## src/rtl/i2s_pkg.sv

```systemverilog
// Shared types and frame geometry for the I2S transmitter.
package i2s_pkg;

  typedef enum logic [1:0] {
    IDLE,
    RUN,
    DRAIN
  } state_t;

  localparam int unsigned SLOTS_PER_CH    = 32;
  localparam int unsigned SLOTS_PER_FRAME = 64;
  localparam int unsigned DEFAULT_DATA_W  = 24;

endpackage

```

## src/rtl/i2s_clk_div.sv

```systemverilog
// BCLK generator: counts CLK_DIV clk cycles per half-period and strobes
// the edge on which bclk falls (fall tick) or rises (rise tick).
module i2s_clk_div #(
  parameter int unsigned CLK_DIV = 8
) (
  input  logic clk,
  input  logic reset,
  input  logic i_clr,
  input  logic i_en,
  output logic o_bclk,
  output logic o_fall_tick,
  output logic o_rise_tick
);

  localparam int unsigned CW = $clog2(CLK_DIV);

  logic [CW-1:0] r_cnt;
  logic          r_bclk;
  logic          w_wrap;

  assign w_wrap      = i_en && !i_clr && (r_cnt == CW'(CLK_DIV - 1));
  assign o_fall_tick = w_wrap && r_bclk;
  assign o_rise_tick = w_wrap && !r_bclk;
  assign o_bclk      = r_bclk;

  // Divider counter and bclk toggle on wrap; clear parks bclk low.
  always_ff @(posedge clk) begin
    if (reset || i_clr) begin
      r_cnt  <= '0;
      r_bclk <= 1'b0;
    end else if (i_en) begin
      if (w_wrap) begin
        r_cnt  <= '0;
        r_bclk <= ~r_bclk;
      end else begin
        r_cnt <= r_cnt + 1'b1;
      end
    end
  end

endmodule

```

## src/rtl/i2s_tx.sv

```systemverilog
// I2S transmitter: one-deep holding register fed by a valid/ready
// handshake, 64-slot frame, same sample on left and right channels.
module i2s_tx
  import i2s_pkg::*;
#(
  parameter int unsigned CLK_DIV = 8,
  parameter int unsigned DATA_W  = DEFAULT_DATA_W
) (
  input  logic              clk,
  input  logic              reset,
  input  logic              en,
  input  logic [DATA_W-1:0] in_data,
  input  logic              in_valid,
  output logic              in_ready,
  output logic              bclk,
  output logic              lrclk,
  output logic              sdata,
  output logic              underrun
);

  localparam logic [5:0] LAST_SLOT = 6'(SLOTS_PER_FRAME - 1);

  state_t            r_state;
  state_t            w_state_nxt;
  logic [5:0]        r_slot;
  logic [5:0]        w_slot_nxt;
  logic [DATA_W-1:0] r_hold;
  logic [DATA_W-1:0] r_frame;
  logic              r_hold_valid;
  logic              r_lrclk;
  logic              r_sdata;
  logic              r_underrun;
  logic              w_fall;
  logic              w_unused_rise;
  logic              w_div_clr;
  logic              w_div_en;
  logic              w_advance;
  logic              w_enter_k0;
  logic              w_xfer;
  logic              w_bit;

  i2s_clk_div #(
    .CLK_DIV(CLK_DIV)
  ) u_clk_div (
    .clk        (clk),
    .reset      (reset),
    .i_clr      (w_div_clr),
    .i_en       (w_div_en),
    .o_bclk     (bclk),
    .o_fall_tick(w_fall),
    .o_rise_tick(w_unused_rise)
  );

  assign w_xfer     = in_valid && !r_hold_valid;
  assign in_ready   = !r_hold_valid;
  assign w_slot_nxt = r_slot + 6'd1;
  assign lrclk      = r_lrclk;
  assign sdata      = r_sdata;
  assign underrun   = r_underrun;

  // State register.
  always_ff @(posedge clk) begin
    if (reset) r_state <= IDLE;
    else       r_state <= w_state_nxt;
  end

  // Next-state logic; en wins over the frame-end tick while draining.
  always_comb begin
    w_state_nxt = r_state;
    unique case (r_state)
      IDLE:    if (en) w_state_nxt = RUN;
      RUN:     if (!en) w_state_nxt = DRAIN;
      DRAIN: begin
        if (en)                                w_state_nxt = RUN;
        else if (w_fall && r_slot == LAST_SLOT) w_state_nxt = IDLE;
      end
      default: w_state_nxt = IDLE;
    endcase
  end

  // FSM outputs: divider control and slot-advance strobes.
  always_comb begin
    w_div_clr  = (r_state == IDLE);
    w_div_en   = (r_state != IDLE);
    w_advance  = w_fall && (w_state_nxt != IDLE);
    w_enter_k0 = w_advance && (r_slot == LAST_SLOT);
  end

  // Bit for the slot being entered: channel slot j carries bit DATA_W-j.
  always_comb begin
    w_bit = 1'b0;
    for (int unsigned i = 0; i < DATA_W; i++) begin
      if (w_slot_nxt[4:0] == 5'(DATA_W - i)) w_bit = r_frame[i];
    end
  end

  // Holding register, frame register, slot counter and serial outputs.
  always_ff @(posedge clk) begin
    if (reset) begin
      r_slot       <= '0;
      r_hold       <= '0;
      r_hold_valid <= 1'b0;
      r_frame      <= '0;
      r_lrclk      <= 1'b1;
      r_sdata      <= 1'b0;
      r_underrun   <= 1'b0;
    end else begin
      r_underrun <= 1'b0;
      if (w_xfer) begin
        r_hold       <= in_data;
        r_hold_valid <= 1'b1;
      end
      // Parking the slot at 63 makes the first fall tick wrap into k=0.
      if (r_state == IDLE && en) r_slot <= LAST_SLOT;
      if (w_advance) begin
        r_slot  <= w_slot_nxt;
        r_lrclk <= w_slot_nxt[5];
        r_sdata <= w_bit;
        if (w_enter_k0) begin
          if (r_hold_valid) begin
            r_frame      <= r_hold;
            r_hold_valid <= 1'b0;
          end else begin
            r_frame    <= '0;
            r_underrun <= 1'b1;
          end
        end
      end else if (w_fall) begin
        r_lrclk <= 1'b1;
        r_sdata <= 1'b0;
      end
    end
  end

endmodule

```

## config.mk

```make
export PLATFORM = ihp-sg13g2
export DESIGN_NAME = i2s_tx
export DESIGN_NICKNAME = d
export VERILOG_FILES = /design/src/rtl/i2s_pkg.sv /design/src/rtl/i2s_clk_div.sv /design/src/rtl/i2s_tx.sv
export SDC_FILE = /design/constraint.sdc
export NUM_CORES = 1
export LEC_CHECK = 0
export BUFFER_PORTS_ARGS = -buffer_cell sg13g2_buf_4
export CORE_MARGIN = 35
export CORE_UTILIZATION = 35
export DETAILED_ROUTE_END_ITERATION = 7
export GPL_TIMING_DRIVEN = 0
export PLACE_DENSITY_LB_ADDON = 0.25
export SLEW_MARGIN = 20
export SYNTH_ARGS = -nofsm -noshare
export SYNTH_HDL_FRONTEND = slang
export SYNTH_SLANG_ARGS = --single-unit
```

## constraint.sdc

```tcl
create_clock -name clk -period 1.36 [get_ports clk]
set_input_delay 0.272 -clock clk [delete_from_list [all_inputs] [get_ports clk]]
set_output_delay 0.272 -clock clk [all_outputs]
set_load 0.005 [all_outputs]
```

# Word level (Yosys, flattened, before mapping)
# Index checks and enable logic that the tools add are counted.
[totals]
wordCells = 104
inputBits = 28
out_inout_bits = 5
register_bits = 64
[classes]
n_mux = 42
eq_ne = 28
reduce_logical = 19
bitwise_logic = 3
addsub = 2
[op_table]
columns = ["cell", "n"]
rows = [
  ["equality test 5 bit (second input constant)", 9],
  ["equality test 5 x 4 -> 1 bit (second input constant)", 8],
  ["2-to-1 mux 1 bit", 33],
  ["2-to-1 mux 24 bit", 1],
  ["equality test 5 x 3 -> 1 bit (second input constant)", 4],
  ["2-to-1 mux 6 bit", 2],
  ["equality test 5 x 2 -> 1 bit (second input constant)", 2],
  ["logical AND 1 bit", 8],
  ["2-to-1 mux 2 bit", 4],
  ["nonzero test 2 bit", 4],
  ["adder 6 x 1 -> 6 bit (second input constant)", 1],
  ["equality test 6 bit (second input constant)", 1],
  ["one-hot mux 2 bit (3 select lines)", 1],
  ["equality test 5 x 1 -> 1 bit (second input constant)", 1],
  ["AND reduction 2 bit", 2],
  ["adder 3 x 1 -> 3 bit (second input constant)", 1],
  ["equality test 3 bit (second input constant)", 1],
  ["2-to-1 mux 3 bit", 1],
  ["NOT 1 bit", 3],
  ["OR reduction 3 bit", 1],
  ["equality test 2 x 1 -> 1 bit (second input constant)", 1],
  ["equality test 2 bit (second input constant)", 1],
  ["zero test 1 bit", 2],
  ["zero test 2 bit", 1],
  ["logical OR 1 bit", 1],
]

# Logic depth before layout (Yosys ltp)
[depth]
word_depth = 27
depth_mapped = 8
mapped_depth_nobuf = 5

# By module
# A second synthesis with hierarchy kept.
[hier_totals]
hier_cells = 335
hier_area_um2 = 5613.7
[modules_own_cells]
columns = ["module", "area_each_um2", "cells_each", "seq_area_each_um2", "instances"]
rows = [
  ["i2s_tx", 5258.1, 316, 2939.3, 1],
  ["i2s_clk_div", 355.6, 19, 196.0, 1],
]

# Worst setup path after synthesis
# OpenSTA, ideal clock, no wires.
[synth_path]
path_type = "flip-flop to flip-flop"
start = "register r_slot[3]"
end = "register r_slot[1]"
synth_period_minus_slack_ns = 1.226
path_buffers = 0
required_time_ns = 1.224
setup_time_ns = 0.136
path_slack_ns = 0.134
stages_incl_launch_ff = 6
arrival_ns = 1.089
cell_sequence = "dfrbpq_1 > nand4_1 > or2_1 > a221oi_1 > a21o_1 > a221oi_1"
[synth_via]
elab_chain_len = 8
elab_cells_between_ends = 9
classes_between = "1 x eq/ne; 4 x mux; 4 x reduce/logical"
[synth_lines]
columns = ["element", "line_no", "text"]
rows = [
  ["start, declared", "i2s_tx.sv:25", "logic [5:0] r_slot;"],
  ["start signal, assigned", "i2s_tx.sv:116", "r_slot <= w_slot_nxt;"],
  ["equality test 6 bit (*)", "i2s_tx.sv:75", "else if (w_fall && r_slot == LAST_SLOT) w_state_nxt = IDLE;"],
  ["logical AND 1 bit (*)", "i2s_tx.sv:75", ""],
  ["2-to-1 mux 2 bit (*)", "i2s_tx.sv:75", ""],
  ["2-to-1 mux 2 bit (*)", "i2s_tx.sv:74", "if (en) w_state_nxt = RUN;"],
  ["one-hot mux 2 bit (3 select lines) (*)", "i2s_tx.sv:70", "unique case (r_state)"],
  ["nonzero test 2 bit (*)", "i2s_tx.sv:85", "w_advance = w_fall && (w_state_nxt != IDLE);"],
  ["logical AND 1 bit (*)", "i2s_tx.sv:85", ""],
  ["2-to-1 mux 6 bit / nonzero test 2 bit (equally long branches)", "--", ""],
]
# Every way passes the cells marked *; elsewhere a longest branch is shown, timed or not.
# A chain may end at the register's enable or synchronous reset.

# Worst setup path in the final report
[layout_path]
start = "register r_slot[1]"
end = "register r_slot[4]"
[layout_via]
elab_chain_len = 8
elab_cells_between_ends = 10
classes_between = "1 x add/sub; 1 x eq/ne; 4 x mux; 4 x reduce/logical"
[layout_lines]
columns = ["element", "line_no"]
rows = [
  ["equality test 6 bit", "i2s_tx.sv:75"],
  ["logical AND 1 bit", "i2s_tx.sv:75"],
  ["2-to-1 mux 2 bit", "i2s_tx.sv:75"],
  ["2-to-1 mux 2 bit", "i2s_tx.sv:74"],
  ["one-hot mux 2 bit (3 select lines)", "i2s_tx.sv:70"],
  ["nonzero test 2 bit", "i2s_tx.sv:85"],
  ["logical AND 1 bit", "i2s_tx.sv:85"],
  ["2-to-1 mux 6 bit / nonzero test 2 bit (equally long branches)", "--"],
]
# Parallel ways exist; a longest one is shown, timed or not.

==> reports/qor.txt <==
Metal3 layer usage reported by global route - 6.63%
First-pass detailed-route iteration total - 4
Worst-Skew Late Latency - 340 ps
Final hold vios - 0
Power Density - 580 nW/um2
# IOs - 33
Top FF cell, synth - dfrbpq_1
Simple-gate portion of the synthesized area - 19.4%
Max-slew violation count - 0
NumNets Final - 527
Placed Area - 6670 um2
FF+latch area - 3140 um2
Final period utilization - 98.2%
IO buf count - 31
WL final - 11,200 um
Area Growth Syn to Fin - 32.8%
Grt peak-use layer - Metal2
Initial antenna violation count - 0
Avg WL per Cell - 22.5 um
Synth area leaders - dfrbpq_1, nand2_1, o21ai_1
Total core area - 15,300 um2
Unrepaired setup endpoints after global routing - yes
Critical path arrival - 1510 ps
RD Place Congestion - 0.484
Die width - 197 um
Fin Hold WS - 81.1 ps
Max Cap Viol - 0
Worst Skew - 7.50 ps
Count leader, synth - nand2_1
Metal4 usage - 0%
Hpwl dp - 8350 um
Distinct cells, synth - 29
Vias in the first global route - 2,825
Die area - 38,900 um2
Slew at the pin with the worst max-slew slack - 253 ps
Longest Clk Path Bufs - 2
Startpoint Class - register
Status - finished, violations left
Vias - 2,684
Cell area after synthesis - 5660 um2
Commonest cells in the netlist - nand2_1, dfrbpq_1, inv_1, o21ai_1, a21oi_1
CTS buffer count - 17
Compound-Gate Fraction of Synth Area - 15.2%
Area leader, netlist - dfrbpq_1
Final Power - 4.36 mW
Total grt overflow - 0
Sequential area share after synthesis - 55.4%
DR iter-0 viols - 149
# diodes - 0
Metal2 Use GR - 9.51%
Cell row count - 32
Syn Area/Cell - 16.2 um2
Multi-input logic area - 2220 um2
Required time of the worst setup path - 1540 ps
H-tree depth - 4
Post-Layout Cell Count - 497
Root Driver - buf_4
Fin crit period - 1340 ps
XOR/XNOR Fraction of Synth Area - 0.770%
Hold buffer count at cts - 0
Max-fanout violation count - 1
Initial core utilization - 36.9%
Hold Path Class - in2reg
Crit Path Category - reg2reg
Clock-pin transition on the worst setup and hold timing paths - 30 ps
GR Util All Layers - 3.97%
Yosys top cell area share - 55.4%
Failing checks - fanout limit
Maximum fanout along the worst path - 6
Post-route cell area - 7510 um2
Mux contribution to synthesized area - 2.31%
Post-route DRC violation count - 0
Dpl cells - 458
Final WS setup - 23.9 ps
Setup WS pre-CTS - -321 ps
Fillers - 918
Tap Count - 0
ANT nets after route - 0
Main combinational cell family by area after synthesis - simple AND/OR/NAND/NOR gates
Layout cell share with drive strength beyond 1 - 18.9%
Crit end category - register
Synthesis-stage register bit count - 64
Largest net degree at the start of global routing - 17
Final-report setup violation count - 0
Fmax - 0.748 GHz
Fin Setup TNS - 0 ps
Maximum VDD drop - 9.10 mV
TritonCTS clock tree - done
Chip height - 197 um
Mapped Cells - 349
Leakage - 524 nW
DR vias/cell - 5.40
Yosys warns - 1
Sink Count - 64
Slew headroom - 89.9%
Utilization after layout - 49.0%
Global-route wire length before repair - 17,400 um
area by class of cell:
class                      count  share of cell area, %
clock buffer                  17                   5.22
inverter                      36                   2.63
multi-input combinational    230                   29.5
sequential                    64                   41.9
timing repair buffer          68                   11.9
tie                           64                   6.18
buffer                        18                   2.68
timing repair:
action / CTS / global route
setup endpoints to repair: 31 / 28
gates resized for setup: 15 / 37
setup buffers: 16 / 11
pin swaps: 8 / 15
layer usage:
layer	vias up	wire (um)
Metal5	-	0
Metal4	0	457
Metal3	76	5030
Metal2	1165	5700
Metal1	1443	-
critical path, cell delays in order (launching register included):
cell and delay [ps]:
dfrbpq_2 190, buf_8 70, nand4_1 160, buf_2 140, o21ai_1 160, a21oi_2 110, buf_8 100, a21o_1 100
a221oi_1 140
kinds of logic after synthesis:
group                     after synthesis
AOI/OAI and AO/OA                      85
xor gates and xnor gates                3
buffers and inverters                  54
DFF                                    64
muxes                                   5
other                                   1
and+or+nand+nor                       137
cells in the final DEF, fill, tap and decap left out, types with 4 or more instances in the layout:
| master | netlist | layout |
|---|---|---|
| or2_1 | 4 | 4 |
| buf_1 | 12 | 36 |
| dfrbpq_1 | 64 | 59 |
| dfrbpq_2 | 0 | 5 |
| a21oi_2 | 2 | 4 |
| tiehi | 1 | 64 |
| a221oi_1 | 9 | 9 |
| nand2_1 | 83 | 70 |
| o21ai_1 | 33 | 33 |
| nor2_1 | 13 | 13 |
| a21o_1 | 7 | 7 |
| nor2b_1 | 7 | 6 |
| buf_8 | 1 | 24 |
| nand2_2 | 0 | 13 |
| nand3_1 | 5 | 5 |
| buf_2 | 0 | 5 |
| buf_4 | 5 | 36 |
| nor3_1 | 9 | 8 |
| nand4_1 | 4 | 4 |
| a21oi_1 | 32 | 30 |
| inv_1 | 36 | 35 |
final timing paths:
kind	from	to	slack, ps	cells past startpoint
max	r_slot[1]$_SDFFE_PP0P_	r_slot[4]$_SDFFE_PP0P_	20	8
min reg2reg	r_frame[7]$_SDFFE_PP0P_	r_frame[7]$_SDFFE_PP0P_	280	2
min	en	r_state[1]$_SDFF_PP0_	80	2
max reg2reg	r_slot[1]$_SDFFE_PP0P_	r_slot[4]$_SDFFE_PP0P_	20	8
flip-flops by register name, indices dropped and copies added (netlist names):
name              cells
lrclk                 1
u_clk_div.r_cnt       3
u_clk_div.o_bclk      1
underrun              1
sdata                 1
r_frame              24
r_hold_valid          1
r_state               2
r_slot                6
r_hold               24
power by group:
part | internal (mW) | switching (mW) | total [mW]
clock network | 0.885 | 0.517 | 1.40
logic | 0.142 | 0.164 | 0.307
registers | 2.62 | 0.0300 | 2.65
No activity file was read; power rests on OpenSTA's default activity.
